File: config.mk
export PLATFORM = asap7
export DESIGN_NAME = register_file_2p
export DESIGN_NICKNAME = d
export VERILOG_FILES = /design/src/rtl/register_file_2p.sv
export SDC_FILE = /design/constraint.sdc
export NUM_CORES = 1
export LEC_CHECK = 0
export ABC_AREA = 1
export BUFFER_PORTS_ARGS = -buffer_cell BUFx2_ASAP7_75t_R
export CELL_PAD_IN_SITES_DETAIL_PLACEMENT = 0
export CELL_PAD_IN_SITES_GLOBAL_PLACEMENT = 1
export CORE_MARGIN = 1
export CORE_UTILIZATION = 49
export CORNER = TC
export CTS_BUF_LIST = BUFx4_ASAP7_75t_R
export CTS_CLUSTER_DIAMETER = 8
export DETAILED_ROUTE_END_ITERATION = 7
export PLACE_DENSITY_LB_ADDON = 0.2
export SKIP_LAST_GASP = 1
export SLEW_MARGIN = 15
export SYNTH_ARGS = -nofsm -noshare
export SYNTH_HDL_FRONTEND = slang
export SYNTH_SLANG_ARGS = --single-unit
File: constraint.sdc
# times in ps, capacitances in fF
create_clock -name clk -period 420 [get_ports clk]
set_input_delay 63 -clock clk [delete_from_list [all_inputs] [get_ports clk]]
set_output_delay 63 -clock clk [all_outputs]
set_load 2 [all_outputs]
File: src/rtl/register_file_2p.sv
// Two-port general-purpose register file: one write port (load/copy/inc/dec) and one
// registered read port sharing src_reg, with optional hardwired-zero register 0.
module register_file_2p #(
  parameter int WIDTH    = 8,
  parameter int ADDR_W   = 3,
  parameter bit ZERO_REG = 1'b1,
  parameter bit BYPASS   = 1'b1
) (
  input  logic              clk,
  input  logic              rst_n,
  input  logic              write_enable,
  input  logic [1:0]        wr_mode,
  input  logic [ADDR_W-1:0] dst_reg,
  input  logic [ADDR_W-1:0] src_reg,
  input  logic [WIDTH-1:0]  input_bus,
  input  logic              read_enable,
  output logic [WIDTH-1:0]  output_bus,
  output logic              output_valid,
  output logic              flag_zero,
  output logic              flag_carry,
  output logic [WIDTH-1:0]  r1,
  output logic [WIDTH-1:0]  r2
);

  localparam int DEPTH = 1 << ADDR_W;

  typedef enum logic [1:0] {
    MODE_LOAD = 2'b00,
    MODE_COPY = 2'b01,
    MODE_INC  = 2'b10,
    MODE_DEC  = 2'b11
  } wr_mode_t;

  logic [WIDTH-1:0] regs [DEPTH];

  logic [WIDTH-1:0] src_val;
  logic [WIDTH-1:0] dst_val;
  logic [WIDTH-1:0] result;
  logic             carry;
  logic             commit;
  logic [WIDTH-1:0] rd_val;

  // Register 0 is masked on both read paths so copies and inc/dec see 0.
  always_comb begin
    src_val = regs[src_reg];
    dst_val = regs[dst_reg];
    if (ZERO_REG && (src_reg == '0)) src_val = '0;
    if (ZERO_REG && (dst_reg == '0)) dst_val = '0;
  end

  always_comb begin
    result = input_bus;
    carry  = 1'b0;
    case (wr_mode_t'(wr_mode))
      MODE_LOAD: result = input_bus;
      MODE_COPY: result = src_val;
      MODE_INC: begin
        result = dst_val + WIDTH'(1);
        carry  = (dst_val == '1);
      end
      MODE_DEC: begin
        result = dst_val - WIDTH'(1);
        carry  = (dst_val == '0);
      end
      default: result = input_bus;
    endcase
  end

  always_comb begin
    commit = write_enable && !(ZERO_REG && (dst_reg == '0));
    rd_val = src_val;
    if (BYPASS && commit && (dst_reg == src_reg)) rd_val = result;
  end

  always_ff @(posedge clk or negedge rst_n) begin
    if (!rst_n) begin
      for (int i = 0; i < DEPTH; i++) regs[i] <= '0;
      flag_zero  <= 1'b0;
      flag_carry <= 1'b0;
    end else if (commit) begin
      regs[dst_reg] <= result;
      flag_zero     <= (result == '0);
      flag_carry    <= carry;
    end
  end

  always_ff @(posedge clk or negedge rst_n) begin
    if (!rst_n) begin
      output_bus   <= '0;
      output_valid <= 1'b0;
    end else begin
      output_valid <= read_enable;
      if (read_enable) output_bus <= rd_val;
    end
  end

  assign r1 = regs[1];
  assign r2 = regs[2];

endmodule

File: asap7_excerpts/config.mk
# Excerpt of asap7/config.mk
# A value set with ?= is a default, which the design's own settings replace.
export DONT_USE_CELLS          = *x1p*_ASAP7* *xp*_ASAP7*
export DONT_USE_CELLS          += SDF* ICG*
export IO_PLACER_H             ?= M4
export IO_PLACER_V             ?= M5
export PLACE_DENSITY ?= 0.60
export MIN_ROUTING_LAYER       ?= M2
export MIN_CLK_ROUTING_LAYER   ?= M4
export MAX_ROUTING_LAYER       ?= M7
File: asap7_excerpts/tech.lef
# Excerpt of asap7/lef/asap7_tech_1x_201209.lef
LAYER M2
  TYPE ROUTING ;
  DIRECTION HORIZONTAL ;
  WIDTH 0.018 ;
  PITCH 0.045 0.036 ;
END M2
LAYER M3
  TYPE ROUTING ;
  DIRECTION VERTICAL ;
  PITCH 0.036 ;
  WIDTH 0.018 ;
END M3
LAYER M4
  TYPE ROUTING ;
  DIRECTION HORIZONTAL ;
  PITCH 0.048 ;
  WIDTH 0.024 ;
END M4
LAYER M5
  TYPE ROUTING ;
  DIRECTION VERTICAL ;
  PITCH 0.048 ;
  WIDTH 0.024 ;
END M5
LAYER M6
  TYPE ROUTING ;
  DIRECTION HORIZONTAL ;
  PITCH 0.064 ;
  WIDTH 0.032 ;
END M6
LAYER M7
  TYPE ROUTING ;
  DIRECTION VERTICAL ;
  PITCH 0.064 ;
  WIDTH 0.032 ;
  TYPE ROUTING ;
  DIRECTION VERTICAL ;
END M7
# Excerpt of asap7/lef/asap7sc7p5t_28_R_1x_220121a.lef
SITE asap7sc7p5t
  CLASS CORE ;
  SIZE 0.054 BY 0.270 ;
END asap7sc7p5t
File: asap7_excerpts/setRC.tcl
# Excerpt of asap7/setRC.tcl
# kohm/um and fF/um, for estimates until the routed wires are extracted.
set_layer_rc -layer M2 -resistance 4.62311E-02 -capacitance 1.84542E-01
set_layer_rc -layer M3 -resistance 3.63251E-02 -capacitance 1.53955E-01
set_layer_rc -layer M4 -resistance 2.03083E-02 -capacitance 1.89434E-01
set_layer_rc -layer M5 -resistance 1.93005E-02 -capacitance 1.71593E-01
set_layer_rc -layer M6 -resistance 1.18619E-02 -capacitance 1.76146E-01
set_layer_rc -layer M7 -resistance 1.25311E-02 -capacitance 1.47030E-01
set_wire_rc -signal -resistance 3.23151E-02 -capacitance 1.73323E-01
set_wire_rc -clock -resistance 5.13971E-02 -capacitance 1.44549E-01
File: asap7_excerpts/cells.lib
/* Parts of the Liberty data used for synthesis and timing (excerpt, values as in the source). It
   holds, for a selection of cell families, the type with the most total area after synthesis of the
   first run. It also covers part of the worst setup path after synthesis of the first run. Some of
   that path's arcs have their delay table, in full. Further tables are examples, with their first
   few index points only. Units and nominal conditions, the same in each file, are given once.
   Everything else is left out. */
/* asap7/lib/NLDM/asap7sc7p5t_AO_RVT_TT_nldm_211120.lib.gz */
library (asap7sc7p5t_AO_RVT_TT_nldm_211120) {
  delay_model : table_lookup;
  capacitive_load_unit (1,ff);
  leakage_power_unit : "1pW";
  time_unit : "1ps";
  voltage_unit : "1V";
  input_threshold_pct_fall : 50;
  input_threshold_pct_rise : 50;
  nom_temperature : 25;
  nom_voltage : 0.7;
  output_threshold_pct_fall : 50;
  output_threshold_pct_rise : 50;
  slew_lower_threshold_pct_fall : 10;
  slew_lower_threshold_pct_rise : 10;
  slew_upper_threshold_pct_fall : 90;
  slew_upper_threshold_pct_rise : 90;
  operating_conditions (PVT_0P7V_25C) {
    process : 1;
    temperature : 25;
    voltage : 0.7;
  }
  cell (AO21x1_ASAP7_75t_R) {
    area : 0.08748;
    leakage_power () {
      value : 121.333;
    }
    pin (Y) {
      direction : output;
      function : "(A1 * A2) + (B)";
    }
    pin (A1) {
      direction : input;
      capacitance : 0.556025;
    }
    pin (A2) {
      direction : input;
      capacitance : 0.57002;
    }
    pin (B) {
      direction : input;
      capacitance : 0.570737;
    }
  }
}
/* asap7/lib/NLDM/asap7sc7p5t_OA_RVT_TT_nldm_211120.lib.gz */
library (asap7sc7p5t_OA_RVT_TT_nldm_211120) {
  lu_table_template (delay_template_7x7_x1) {
    variable_1 : input_net_transition;
    variable_2 : total_output_net_capacitance;
  }
  cell (OAI21x1_ASAP7_75t_R) {
    area : 0.11664;
    pin (Y) {
      direction : output;
      function : "(!A1 * !A2) + (!B)";
      timing () {
        related_pin : "A1";
        timing_sense : negative_unate;
        timing_type : combinational;
        cell_fall (delay_template_7x7_x1) {
          index_1 ("5, 10, 20, 40, 80, 160, 320");
          index_2 ("0.72, 1.44, 2.88, 5.76, 11.52, 23.04, 46.08");
          values ( \
            "7.64595, 9.78613, 13.9435, 22.1568, 38.5133, 71.1851, 136.515", \
            "8.78214, 10.9496, 15.1471, 23.3949, 39.765, 72.4456, 137.773", \
            "10.4612, 12.9974, 17.48, 25.8351, 42.2298, 74.9463, 140.161", \
            "12.9795, 16.0822, 21.3603, 30.4874, 47.0291, 79.747, 144.937", \
            "16.2554, 20.3794, 27.0943, 38.0057, 56.4349, 89.3578, 154.443", \
            "20.0422, 25.7636, 34.7543, 49.0812, 71.4362, 107.899, 173.718", \
            "24.0582, 31.8729, 44.2144, 63.6931, 92.9993, 138.167, 212.049" \
          );
        }
      }
    }
    pin (A1) {
      direction : input;
      capacitance : 1.1124;
    }
    pin (A2) {
      direction : input;
      capacitance : 0.952497;
    }
    pin (B) {
      direction : input;
      capacitance : 1.25069;
    }
  }
}
/* asap7/lib/NLDM/asap7sc7p5t_SEQ_RVT_TT_nldm_220123.lib */
library (asap7sc7p5t_SEQ_RVT_TT_nldm_220123) {
  power_lut_template (passive_power_template_7x1) {
    variable_1 : input_transition_time;
  }
  cell (DFFASRHQNx1_ASAP7_75t_R) {
    area : 0.37908;
    leakage_power () {
      value : 288.555;
    }
    pin (QN) {
      direction : output;
      function : "IQN";
    }
    pin (CLK) {
      direction : input;
      capacitance : 0.462899;
      internal_power () {
        when : "(!D * !RESETN * !SETN * !QN)";
        rise_power (passive_power_template_7x1) {
          index_1 ("5, 10, 20");
          values ( \
            "0.267014, 0.264108, 0.259228" \
          );
        }
      }
    }
    pin (D) {
      direction : input;
      capacitance : 0.561679;
    }
    pin (RESETN) {
      direction : input;
      capacitance : 0.73979;
    }
    pin (SETN) {
      direction : input;
      capacitance : 1.07945;
    }
    ff (IQN,IQNN) {
      clear : "!SETN";
      clocked_on : "CLK";
      next_state : "!D";
      preset : "!RESETN";
    }
  }
}
/* asap7/lib/NLDM/asap7sc7p5t_SIMPLE_RVT_TT_nldm_211120.lib.gz */
library (asap7sc7p5t_SIMPLE_RVT_TT_nldm_211120) {
  lu_table_template (delay_template_7x7_x1) {
    variable_1 : input_net_transition;
    variable_2 : total_output_net_capacitance;
  }
  cell (NAND2x1_ASAP7_75t_R) {
    area : 0.08748;
    pin (Y) {
      direction : output;
      function : "(!A) + (!B)";
      timing () {
        related_pin : "B";
        timing_sense : negative_unate;
        timing_type : combinational;
        cell_fall (delay_template_7x7_x1) {
          index_1 ("5, 10, 20, 40, 80, 160, 320");
          index_2 ("0.72, 1.44, 2.88, 5.76, 11.52, 23.04, 46.08");
          values ( \
            "6.5223, 8.65977, 12.8212, 21.0656, 37.5115, 70.413, 136.198", \
            "8.14373, 10.2745, 14.4145, 22.6994, 39.1016, 72.107, 137.834", \
            "10.2158, 13.1088, 17.7457, 25.9856, 42.3784, 75.3163, 141.036", \
            "12.9037, 16.8992, 23.1671, 32.7547, 49.335, 82.1571, 147.899", \
            "15.9811, 21.3879, 30.0204, 43.0511, 62.8081, 95.4389, 161.352", \
            "19.2702, 26.6206, 38.4652, 56.308, 82.4591, 122.475, 188.335", \
            "21.6028, 31.7518, 47.6553, 72.2157, 108.6, 161.703, 241.635" \
          );
        }
      }
    }
    pin (A) {
      direction : input;
      capacitance : 0.990183;
    }
    pin (B) {
      direction : input;
      capacitance : 0.990331;
    }
  }
  cell (NOR2x1_ASAP7_75t_R) {
    area : 0.08748;
    leakage_power () {
      value : 82.0628;
    }
    pin (Y) {
      direction : output;
      function : "(!A * !B)";
    }
    pin (A) {
      direction : input;
      capacitance : 1.00136;
    }
    pin (B) {
      direction : input;
      capacitance : 1.01718;
    }
  }
  cell (NOR3x1_ASAP7_75t_R) {
    area : 0.16038;
    pin (Y) {
      direction : output;
      function : "(!A * !B * !C)";
      timing () {
        related_pin : "B";
        timing_sense : negative_unate;
        timing_type : combinational;
        cell_rise (delay_template_7x7_x1) {
          index_1 ("5, 10, 20, 40, 80, 160, 320");
          index_2 ("0.72, 1.44, 2.88, 5.76, 11.52, 23.04, 46.08");
          values ( \
            "11.2875, 14.1838, 19.8999, 31.2576, 53.916, 99.1976, 189.762", \
            "12.7864, 15.692, 21.4323, 32.8065, 55.4694, 100.753, 191.328", \
            "15.1788, 18.3247, 24.1091, 35.5244, 58.1951, 103.515, 194.078", \
            "18.3293, 22.1281, 28.8839, 40.5982, 63.3694, 108.602, 199.32", \
            "22.2598, 27.163, 35.6285, 49.553, 73.7413, 118.898, 209.783", \
            "26.1314, 32.9944, 44.3119, 62.0796, 91.0274, 139.743, 230.432", \
            "29.1191, 38.4507, 53.9972, 78.1435, 115.479, 173.713, 270.983" \
          );
        }
      }
    }
    pin (A) {
      direction : input;
      capacitance : 1.31584;
    }
    pin (B) {
      direction : input;
      capacitance : 1.27821;
    }
    pin (C) {
      direction : input;
      capacitance : 1.2352;
    }
  }
}
The excerpt's cells in the synthesized netlist of the first run
- instances and area (cell type ; number ; total area (um^2)):
    DFFASRHQNx1 ; 67 ; 25.398
    NOR2x1 ; 85 ; 7.436
    AO21x1 ; 78 ; 6.823
    NAND2x1 ; 65 ; 5.686
    OAI21x1 ; 45 ; 5.249
    NOR3x1 ; 7 ; 1.123
    other types (34) ; 285 ; 26.273
    total ; 632 ; 77.988

Slew, load and delay along the worst setup path after synthesis of the first run
OpenSTA, ideal clock, no wires.
- path kind: input port to flip-flop
- input arrival: 63.0 ps
- arc by arc (cell type ; timing arc ; edge in and out ; slew at the input (ps) ; load (fF) ; cell delay (ps)):
    BUFx12f ; A->Y ; fall->fall ; 0.0 ; 13.50 ; 17.4
    INVx8 ; A->Y ; fall->rise ; 13.5 ; 7.62 ; 10.7
    BUFx6f ; A->Y ; rise->rise ; 12.5 ; 9.05 ; 22.1
    AND3x1 ; B->Y ; rise->rise ; 17.6 ; 1.11 ; 27.8
    OAI21x1 ; A1->Y ; rise->fall ; 16.3 ; 1.85 ; 13.5
    NAND2x2 ; A->Y ; fall->rise ; 18.8 ; 6.70 ; 26.0
    FAx1 ; CI->CON ; rise->fall ; 37.1 ; 1.87 ; 31.3
    FAx1 ; CON->SN ; fall->rise ; 40.1 ; 0.62 ; 21.0
    INVx1 ; A->Y ; rise->fall ; 34.9 ; 0.41 ; 10.6
    AO22x1 ; A2->Y ; fall->fall ; 11.3 ; 2.28 ; 32.8
    NOR3x1 ; B->Y ; fall->rise ; 21.9 ; 0.99 ; 16.7
    NAND2x1 ; B->Y ; rise->fall ; 20.7 ; 1.31 ; 12.7
    NOR3x1 ; A->Y ; fall->rise ; 16.1 ; 0.99 ; 13.2
    NAND2x1 ; A->Y ; rise->fall ; 19.2 ; 1.01 ; 11.5
    NOR2x1 ; B->Y ; fall->rise ; 14.4 ; 1.29 ; 13.4
    NAND3x1 ; A->Y ; rise->fall ; 20.2 ; 0.95 ; 11.5
    OAI21x1 ; A2->Y ; fall->rise ; 15.0 ; 0.56 ; 12.3
- arrival: 367.4 ps
- required time: 391.8 ps
- setup slack: 24.4 ps

==> impl_results.md, run 1 <==
- Register bit count reported by yosys: 67
- Layout cell share with drive strength beyond 1: 22.1%
- Vias per inst: 6.68
- Sequential area share after synthesis: 32.6%
- Cts bufs inserted: 9
- Post-Syn Area: 78.0 µm²
- Top Family by Delay on Critical Path: simple AND/OR/NAND/NOR gates
- Final period util: 87.9%
- Initial Util: 49.9%
- DR vias: 5614
- Final setup viols: 0
- Total track usage: 10.5%
- Largest net degree at the start of global routing: 68
- CP Depth: 15
- Worst slew margin: 34.4%
- First-pass GRT wire length: 2750 µm
- Area after DPL: 85.4 µm²
- Worst setup margin: 50.7 ps
- Die area: 214 µm²
- Count of cell types in the netlist: 40
- Reg power frac: 37.1%
- Non-filler cells, final: 840
- Drt drc: 0
- Fmax: 2.71 GHz
- Placed cells: 824
- Peak supply drop: 0.00193 V
- Pint: 0.405 mW
- Crit end category: flip-flop
- Layout area overhead: 11.4%
- Core region area: 156 µm²
- Vias in the first global route: 5216
- Cell Pwr Density: 8040 mW/mm²
- M3 wire length: 828 µm
- Pleak: 57.2 nW
- M4 routed WL: 199 µm
- Hold buffer count at CTS: 0
- Fin. max-slew vios: 0
- Part of the power in combinational logic: 45.9%
- M2 WL: 675 µm
- Min Tclk post-route: 369 ps
- Least-Margin Pin Slew: 210 ps
- Clock power share: 17.1%
- Clk Latency, worst-skew pair: 65 ps
- Hold path cells: 1
- Grt ovf: 0
- HP Start: read_enable
- Root buffer cell: BUFx4
- DRT iter0 DRCs: 134
- Worst Setup SP: r2[1]$_DFFE_PN0P_
- Reg2Reg Launch Point: r2[1]$_DFFE_PN0P_
- Max Cap Violations: 0
- Layout fillers: 910
- CTS Sinks: 67
- RSZ-0062 raised after global routing: false
- CP peak stage delay: 56 ps
- CP max FO: 7
- WHS Endpoint: output_valid$_DFF_PN0_
- Resize count post-CTS: 0
- Fin area: 86.9 µm²
- WP buf/inv: 4
- Die W: 14.6 µm
- RR Endpoint: regs[22]$_DFFE_PN0P_
- R2R cell count: 15
- Final hold violations: 0
- Nets: 764
- Kind of critical path: reg -> reg
- Row count: 46
- Synth warn: 1
- Setup slack, reg-to-reg: 51 ps
- Die Ht: 14.6 µm
- Fin util: 55.6%
- Post-CTS Setup Repair Bufs: 0
- Switching power: 0.293 mW
- Worst Clk Skew: 5.18 ps
- CTS tree: done
- Final WL: 1740 µm
- Antenna Cells: 0
- H-tree Lvls: 3
- CTS clk-pin slew, worst paths: 22 ps
- Slowest CP cell: DFFASRHQNx1
- Dpl ws: -1.93 ps
- Net Sw Frac: 42.0%
- Arrival @ worst endpoint: 415 ps
- Cells after Synth: 632
- Ports: 47
- CP Launch Type: flip-flop
- PortBufs: 46
- Worst-path cell chain: INVx1 > NOR2x1 > NOR3x1 > NOR2x1 > NAND2x2 > FAx1 > INVx1 > OAI21x1 > NOR2x1 > AOI21x1 > INVx1 > NAND2x1 > AOI21x1 > INVx2 > AO21x1
- CTS Buffer Depth: 2
- Syn_area_per_cell: 0.123 µm²
- ANT nets after route: 0
- Post-DR wirelength/cell: 2.08 µm
- Drt first pass iters: 3
- Run status: finished clean
- Final HPWL DP: 1360 µm
- Worst Hold Class: in -> reg
- WP data required: 466 ps
- Final Wtd Congestion: 0.583
## cell type report
class | count | area [µm²] | share of cell area (%)
multi-input cells | 426 | 43.6 | 50.1
flip-flops and latches | 67 | 25.4 | 29.2
repair buffers | 77 | 6.42 | 7.39
inverters | 95 | 4.42 | 5.09
tie cells | 67 | 2.93 | 3.37
well taps | 92 | 2.68 | 3.09
clock buffers | 11 | 1.12 | 1.29
clock inverters | 5 | 0.350 | 0.403
## worst max-delay path by stage
stage | to | slack, ps
final | regs[22]$_DFFE_PN0P_ | 51
after global routing | regs[22]$_DFFE_PN0P_ | 29
after CTS | regs[6]$_DFFE_PN0P_ | 52
after detailed placement | r1[6]$_DFFE_PN0P_ | -2
after global placement | flag_zero$_DFFE_PN0P_ | 6
after floorplan | flag_zero$_DFFE_PN0P_ | 24
## per-stage QoR
stage               setup TNS, ps  power [mW]  hold WS (ps)
finish                          0       0.698          18.6
global route                    0       0.726          14.7
CTS                             0       0.701          16.9
detailed placement          -4.05       0.582          56.9
global placement                0       0.579          56.5
floorplan                       0       0.526          41.8
## cells in the mapped netlist (all sizes together)
library cell / n / share of area [%]
AND2: 17 / 1.9
AND3: 16 / 1.8
AND5: 1 / 0.15
AO21: 78 / 8.7
AO22: 2 / 0.34
AO221: 4 / 0.75
AO32: 4 / 0.60
AOI21: 37 / 5.5
AOI211: 1 / 0.22
AOI22: 3 / 0.56
AOI221: 1 / 0.26
BUF: 43 / 5.9
DFFASRHQN: 67 / 33
FA: 1 / 0.26
INV: 95 / 5.7
NAND2: 73 / 8.8
NAND3: 4 / 0.99
NOR2: 92 / 11
NOR3: 7 / 1.4
OA21: 22 / 2.9
OAI21: 45 / 6.7
OAI22: 3 / 0.56
OR2: 3 / 0.34
OR3: 3 / 0.34
OR5: 1 / 0.15
TIEHI: 1 / 0.056
XNOR2: 3 / 0.62
XOR2: 5 / 1.0
## power groups by stage
stage               Clock [mW]  Combinational [mW]  Sequential, mW
global placement             0               0.317           0.263
finish                   0.119               0.320           0.259
floorplan                    0               0.270           0.257
global route             0.128               0.337           0.262
CTS                      0.122               0.320           0.258
detailed placement           0               0.319           0.262
## per-layer routing
layer / global-route usage [%] / vias to the layer above / share of wire (%)
M6: 0 / 0 / 0
M5: 2.77 / 0 / 2.3
M4: 3.08 / 30 / 11
M3: 20.2 / 312 / 48
M2: 25.0 / 3099 / 39
M1: - / 2173 / -
M7: 0 / - / 0
## flip-flops by register name (all words and copies together) (netlist names)
name	flops
regs	40
r2	8
flag_zero	1
output_bus	8
r1	8
flag_carry	1
output_valid	1
## cell families (layout without fill, tap and decap cells)
| family | count (synthesis) | in the layout | share of synthesized area [%] |
|---|---|---|---|
| and+or+nand+nor | 217 | 217 | 26.7 |
| buffers and inverters | 138 | 188 | 11.5 |
| other | 1 | 67 | 0.0561 |
| DFF | 67 | 67 | 32.6 |
| adders and majority gates | 1 | 1 | 0.262 |
| AOI/OAI and AO/OA | 200 | 200 | 27.2 |
| xor gates and xnor gates | 8 | 8 | 1.66 |
## layout by cell type, fill, tap and decap left out, types with 2 or more instances in the layout
| master | instances |
|---|---|
| INVx1 | 88 |
| NOR2x1 | 85 |
| AO21x1 | 78 |
| DFFASRHQNx1 | 67 |
| TIEHIx1 | 67 |
| NAND2x1 | 65 |
| BUFx2 | 46 |
| OAI21x1 | 45 |
| AOI21x1 | 37 |
| BUFx3 | 25 |
| OA21x2 | 22 |
| AND2x2 | 17 |
| AND3x1 | 16 |
| BUFx4 | 11 |
| NAND2x2 | 8 |
| NOR2x2 | 7 |
| NOR3x1 | 7 |
| INVx2 | 6 |
| BUFx6f | 6 |
| XOR2x2 | 4 |
| AO221x1 | 4 |
| AO32x1 | 4 |
| NAND3x1 | 3 |
| OR2x2 | 3 |
| AOI22x1 | 3 |
| OAI22x1 | 3 |
| OR3x1 | 3 |
| XNOR2x2 | 3 |
| INVx4 | 2 |
| AO22x1 | 2 |
| INVx3 | 2 |
## worst reg2reg max path, delay by kind of cell (launching register included)
kind / cells / stage delay [ps]
simple gates: 6 / 102
flops: 1 / 56
buf+inv: 4 / 84
compound gates: 4 / 79
fa+ha+maj: 1 / 31
Power figures use the tool's default switching activity.
==> inputs of run 2 (changes only) <==
CTS_BUF_LIST = BUFx2_ASAP7_75t_R   (was BUFx4_ASAP7_75t_R)
RECOVER_POWER = 25   (was unset)
==> run 2 against run 1 <==
Effect of this change:
- via count is 0.96% higher
- total power fell by 3.1%
- clock power is 17% lower
==> impl_results.md, run 2 (synthesis results as in run 1) <==
- Layout cell share with drive strength beyond 1: 22.1% (unchanged)
- Post-DR wirelength/cell: 2.08 µm (about the same)
- Max reg flops: 40 (unchanged)
- ANT nets after route: 0 (unchanged)
- Most common cell after layout, fill and taps aside: INVx1 (unchanged)
- CTS Sinks: 67 (unchanged)
- Cell Pwr Density: 7820 mW/mm² (was 8040 mW/mm²)
- Arrival @ worst endpoint: 420 ps (was 415 ps)
- PortBufs: 46 (unchanged)
- Die Ht: 14.6 µm (unchanged)
- Setup slack, reg-to-reg: 47 ps (was 51 ps)
- Ports: 47 (unchanged)
- Fin. max-slew vios: 0 (unchanged)
- Root buffer cell: BUFx2 (was BUFx4)
- M2 WL: 692 µm (was 675 µm)
- Nets: 764 (unchanged)
- Run status: finished clean (unchanged)
- Top Metal Used: M5 (unchanged)
- CTS Buffer Depth: 2 (unchanged)
- Die area: 214 µm² (unchanged)
- CTS tree: done (unchanged)
- Worst Setup SP: r2[1]$_DFFE_PN0P_ (unchanged)
- CP max FO: 7 (unchanged)
- CTS clk-pin slew, worst paths: 34 ps (was 22 ps)
- RSZ-0062 raised after global routing: false (unchanged)
- H-tree Lvls: 3 (unchanged)
- Grt ovf: 0 (unchanged)
- Kind of critical path: reg -> reg (unchanged)
- Min Tclk post-route: 373 ps (was 369 ps)
- Tot Pwr: 0.676 mW (was 0.698 mW)
- Crit end category: flip-flop (unchanged)
- Worst Clk Skew: 7.82 ps (was 5.18 ps)
- DRT iter0 DRCs: 154 (was 134)
- Resize count post-CTS: 0 (unchanged)
- Final setup viols: 0 (unchanged)
- Worst Hold Class: in -> reg (unchanged)
- Worst slew margin: 2.32% (was 34.4%)
- Reg2Reg Launch Point: r2[1]$_DFFE_PN0P_ (unchanged)
- Largest net degree at the start of global routing: 68 (unchanged)
- WP data required: 468 ps (was 466 ps)
- Drt first pass iters: 4 (was 3)
- Hold buffer count at CTS: 0 (unchanged)
- Pleak: 56.6 nW (was 57.2 nW)
- Vias in the first global route: 5196 (was 5216)
- Final Wtd Congestion: 0.583 (unchanged)
- M3 wire length: 823 µm (was 828 µm)
- Cts bufs inserted: 9 (unchanged)
- Fmax: 2.68 GHz (was 2.71 GHz)
- Post-CTS Setup Repair Bufs: 0 (unchanged)
- Initial Util: 49.9% (unchanged)
- Clk Latency, worst-skew pair: 68 ps (was 65 ps)
- Row count: 46 (unchanged)
- Core region area: 156 µm² (unchanged)
- CP Launch Type: flip-flop (unchanged)
- Final WL: 1750 µm (was 1740 µm)
- Final HPWL DP: 1360 µm (unchanged)
- Die W: 14.6 µm (unchanged)
- HP Start: read_enable (unchanged)
- Final hold violations: 0 (unchanged)
- Max Cap Violations: 0 (unchanged)
- Peak supply drop: 0.00182 V (was 0.00193 V)
- Drt drc: 0 (unchanged)
- Total track usage: 10.5% (about the same)
- Final period util: 88.7% (was 87.9%)
- DR vias: 5668 (was 5614)
- Least-Margin Pin Slew: 313 ps (was 210 ps)
- Biggest register: regs (unchanged)
- First-pass GRT wire length: 2740 µm (was 2750 µm)
- Hold Worst Slack: 10.3 ps (was 18.6 ps)
- M4 routed WL: 186 µm (was 199 µm)
- Antenna Cells: 0 (unchanged)
- Vias per inst: 6.75 (was 6.68)
- Area after DPL: 85.4 µm² (unchanged)
- Fin area: 86.5 µm² (was 86.9 µm²)
- Layout area overhead: 11.0% (was 11.4%)
- Fin util: 55.4% (was 55.6%)
- Most frequent cells in the layout: INVx1, NOR2x1, AO21x1, DFFASRHQNx1, TIEHIx1 (unchanged)
==> run 2: report_power, final <==
| group | switching [mW] | leakage (nW) | total (mW) | internal, mW |
|---|---|---|---|---|
| Sequential | 0.0392 | 11.3 | 0.258 | 0.219 |
| Clock | 0.0681 | 1.11 | 0.0983 | 0.0303 |
| Combinational | 0.185 | 44.2 | 0.320 | 0.134 |
==> run 2: per-layer routing <==
layer | GRT usage, % | vias up
M1 | - | 2173
M2 | 25.1 | 3135
M3 | 20.1 | 327
M4 | 2.90 | 33
M5 | 3.06 | 0
M6 | 0 | 0
M7 | 0 | -
==> run 2: path summary, 6_finish.rpt <==
path                                        endpoint  cells past startpoint
max reg2reg                      regs[6]$_DFFE_PN0P_                     15
min reg2reg                output_bus[5]$_DFFE_PN0P_                      1
max in group asynchronous       regs[18]$_DFFE_PN0P_                      2
min                           output_valid$_DFF_PN0_                      1
min in group asynchronous  output_bus[5]$_DFFE_PN0P_                      2
max                              regs[6]$_DFFE_PN0P_                     15
==> run 2: per-stage QoR <==
step	instances	TNS (ps)	setup slack [ps]
2_1_floorplan	698	0	24.4
3_3_place_gp	824	0	6.43
3_5_place_dp	824	-4.05	-1.93
4_1_cts	840	0	48.5
5_1_grt	840	0	26.8
6_report	840	0	47.3
==> run 2: worst max-delay path, stage by stage (launching register included) <==
cell and delay [ps]:
DFFASRHQNx1 60, INVx1 23, NOR2x1 19, NOR3x1 15, NOR2x1 22, NAND2x2 16, FAx1 30, INVx1 24
OAI21x1 17, NOR2x1 15, AOI21x1 18, INVx1 12, NAND2x1 13, AOI21x1 19, INVx2 23, AO21x1 22
==> run 2: area by class of cell <==
| cell class | count | area, µm² |
|---|---|---|
| Fill cell | 905 | 69.7 |
| Multi-Input combinational cell | 426 | 43.6 |
| Sequential cell | 67 | 25.4 |
| Timing Repair Buffer | 77 | 6.40 |
| Inverter | 95 | 4.42 |
| Tie cell | 67 | 2.93 |
| Tap cell | 92 | 2.68 |
| Clock buffer | 11 | 0.802 |
| Clock inverter | 5 | 0.350 |
==> inputs of run 3 (changes only) <==
clock period = 350 ps   (was 420 ps; I/O delays follow)
==> run 3 against run 2 <==
Effect of this change:
- clock power is 22% higher
- routed wire length is 3.2% higher
- the run now ends with setup timing unresolved
- via count is 5.2% higher
- clock skew is 1.2 ps lower
- fmax is 3.2% higher
- largest power group unchanged
- core utilization is 5.5 points higher
==> impl_results.md, run 3 (synthesis results as in run 1) <==
- Final hold violations: 0 (unchanged)
- CP Launch Type: flip-flop (unchanged)
- Die area: 214 µm² (unchanged)
- Max reg flops: 40 (unchanged)
- Dpl ws: -51.6 ps (was -1.93 ps)
- Fmax: 2.77 GHz (was 2.68 GHz)
- Final setup viols: 33 (was 0)
- Vias per inst: 6.44 (was 6.75)
- Max Cap Violations: 0 (unchanged)
- Final Wtd Congestion: 0.598 (was 0.583)
- CTS tree: done (unchanged)
- CP max FO: 7 (unchanged)
- Core region area: 156 µm² (unchanged)
- Fin area: 95.1 µm² (was 86.5 µm²)
- Nets: 849 (was 764)
- Die W: 14.6 µm (unchanged)
- Most frequent cells in the layout: BUFx3, INVx1, NOR2x1, AO21x1 (was INVx1, NOR2x1, AO21x1, DFFASRHQNx1, TIEHIx1)
- Cts bufs inserted: 9 (unchanged)
- Area after DPL: 91.8 µm² (was 85.4 µm²)
- Worst-path cell chain: INVx1 > NAND2x1 > AOI21x1 > OAI21x1 > NAND2x2 > FAx1 > INVx1 > OAI21x1 > NOR2x1 > AOI21x1 > INVx1 > NAND2x1 > AOI21x1 > INVx2 > AO21x1 (was INVx1 > NOR2x1 > NOR3x1 > NOR2x1 > NAND2x2 > FAx1 > INVx1 > OAI21x1 > NOR2x1 > AOI21x1 > INVx1 > NAND2x1 > AOI21x1 > INVx2 > AO21x1)
- Worst setup margin: -11.0 ps (was 47.3 ps)
- RSZ-0062 raised after global routing: true (was false)
- Final HPWL DP: 1460 µm (was 1360 µm)
- CTS clk-pin slew, worst paths: 37 ps (was 34 ps)
- Die Ht: 14.6 µm (unchanged)
- Failing checks: setup timing
- Arrival @ worst endpoint: 408 ps (was 420 ps)
- Clk Latency, worst-skew pair: 67 ps (was 68 ps)
- Row count: 46 (unchanged)
- Layout area overhead: 22.0% (was 11.0%)
- Worst slew margin: 52.9% (was 2.32%)
- Least-Margin Pin Slew: 151 ps (was 313 ps)
- DRT iter0 DRCs: 154 (unchanged)
- Tot Pwr: 0.886 mW (was 0.676 mW)
- CTS Sinks: 67 (unchanged)
- Initial Util: 49.9% (unchanged)
- Pleak: 68.7 nW (was 56.6 nW)
- CTS Buffer Depth: 2 (unchanged)
- Root buffer cell: BUFx2 (unchanged)
- Most common cell after layout, fill and taps aside: BUFx3 (was INVx1)
- Slowest CP cell: DFFASRHQNx1 (unchanged)
- CP peak stage delay: 66 ps (was 60 ps)
- Crit end category: flip-flop (unchanged)
- Run status: finished with violations (was finished clean)
- H-tree Lvls: 3 (unchanged)
- Final WL: 1800 µm (was 1750 µm)
- ANT nets after route: 0 (unchanged)
- WP data required: 397 ps (was 468 ps)
- Layout fillers: 866 (was 905)
- WP buf/inv: 4 (unchanged)
- Ports: 47 (unchanged)
- Hold Worst Slack: 14.9 ps (was 10.3 ps)
- Worst Clk Skew: 6.67 ps (was 7.82 ps)
- Fin. max-slew vios: 0 (unchanged)
- Peak supply drop: 0.00214 V (was 0.00182 V)
- Post-DR wirelength/cell: 1.95 µm (was 2.08 µm)
- Vias in the first global route: 5515 (was 5196)
- Fin util: 60.9% (was 55.4%)
- Biggest register: regs (unchanged)
- Top Family by Delay on Critical Path: compound AO/OA/AOI/OAI gates (was simple AND/OR/NAND/NOR gates)
- Grt ovf: 0 (unchanged)
- Drt first pass iters: 3 (was 4)
- PortBufs: 46 (unchanged)
- Cell Pwr Density: 9310 mW/mm² (was 7820 mW/mm²)
- Total track usage: 10.6% (was 10.5%)
- DR vias: 5960 (was 5668)
- Final period util: 103% (was 88.7%)
- Layout cell share with drive strength beyond 1: 32.1% (was 22.1%)
- Drt drc: 0 (unchanged)
- Kind of critical path: reg -> reg (unchanged)
- Antenna Cells: 0 (unchanged)
- Largest net degree at the start of global routing: 37 (was 68)
- First-pass GRT wire length: 2820 µm (was 2740 µm)
- Min Tclk post-route: 361 ps (was 373 ps)
- Worst Hold Class: in -> async (was in -> reg)
run 3: cell count changes in the layout (fill, tap and decap cells not counted), sizes merged:
cell  change
BUF      +84
INV       +1
run 3: area by class of cell:
cell class	count	area (µm²)	share of cell area (%)
multi-input cells	426	44.0	46.3
flip-flops and latches	67	25.4	26.7
repair buffers	162	14.4	15.2
inverters	95	4.53	4.77
tie cells	67	2.93	3.08
well taps	92	2.68	2.82
clock buffers	10	0.729	0.766
clock inverters	6	0.408	0.429
run 3: report_power, final:
part           switching [mW]  leakage, nW  internal, mW  total (mW)
clock network          0.0856         1.09        0.0344       0.120
registers              0.0454         11.3         0.262       0.308
logic                   0.243         56.3         0.215       0.458
run 3: timing repair:
action / in CTS / in global routing
endpoints found under the hold margin: 1 / 5
setup buffers: 5 / 12
pin swaps: 10 / 16
gates resized for setup: 4 / 14
hold buffers: 1 / 1
setup endpoints to repair: 24 / 49
cloned: 0 / 0
run 3: worst paths after layout:
check	startpoint	to	slack, ps	cells after the start
min in group clk	read_enable	output_valid$_DFF_PN0_	16	2
min reg2reg	output_bus[2]$_DFFE_PN0P_	output_bus[2]$_DFFE_PN0P_	54	1
min	rst_n	r1[4]$_DFFE_PN0P_	15	2
max in group asynchronous	rst_n	regs[2]$_DFFE_PN0P_	230	3
max reg2reg	r2[0]$_DFFE_PN0P_	regs[14]$_DFFE_PN0P_	-11	15
max	r2[0]$_DFFE_PN0P_	regs[14]$_DFFE_PN0P_	-11	15
run 3: routing by layer:
| metal | up-vias | wire, µm | track usage, % |
|---|---|---|---|
| M1 | 2344 | - | - |
| M2 | 3279 | 695 | 24.8 |
| M3 | 300 | 889 | 21.4 |
| M4 | 37 | 174 | 2.58 |
| M5 | 0 | 43 | 2.84 |
| M6 | 0 | 0 | 0 |
| M7 | - | 0 | 0 |
run 3: per-stage QoR:
step,cells,setup TNS [ps]
final,925,-151
after global routing,925,-855
after CTS,912,-62.6
after detailed placement,890,-2324
after global placement,890,-1981
after floorplan,698,-254
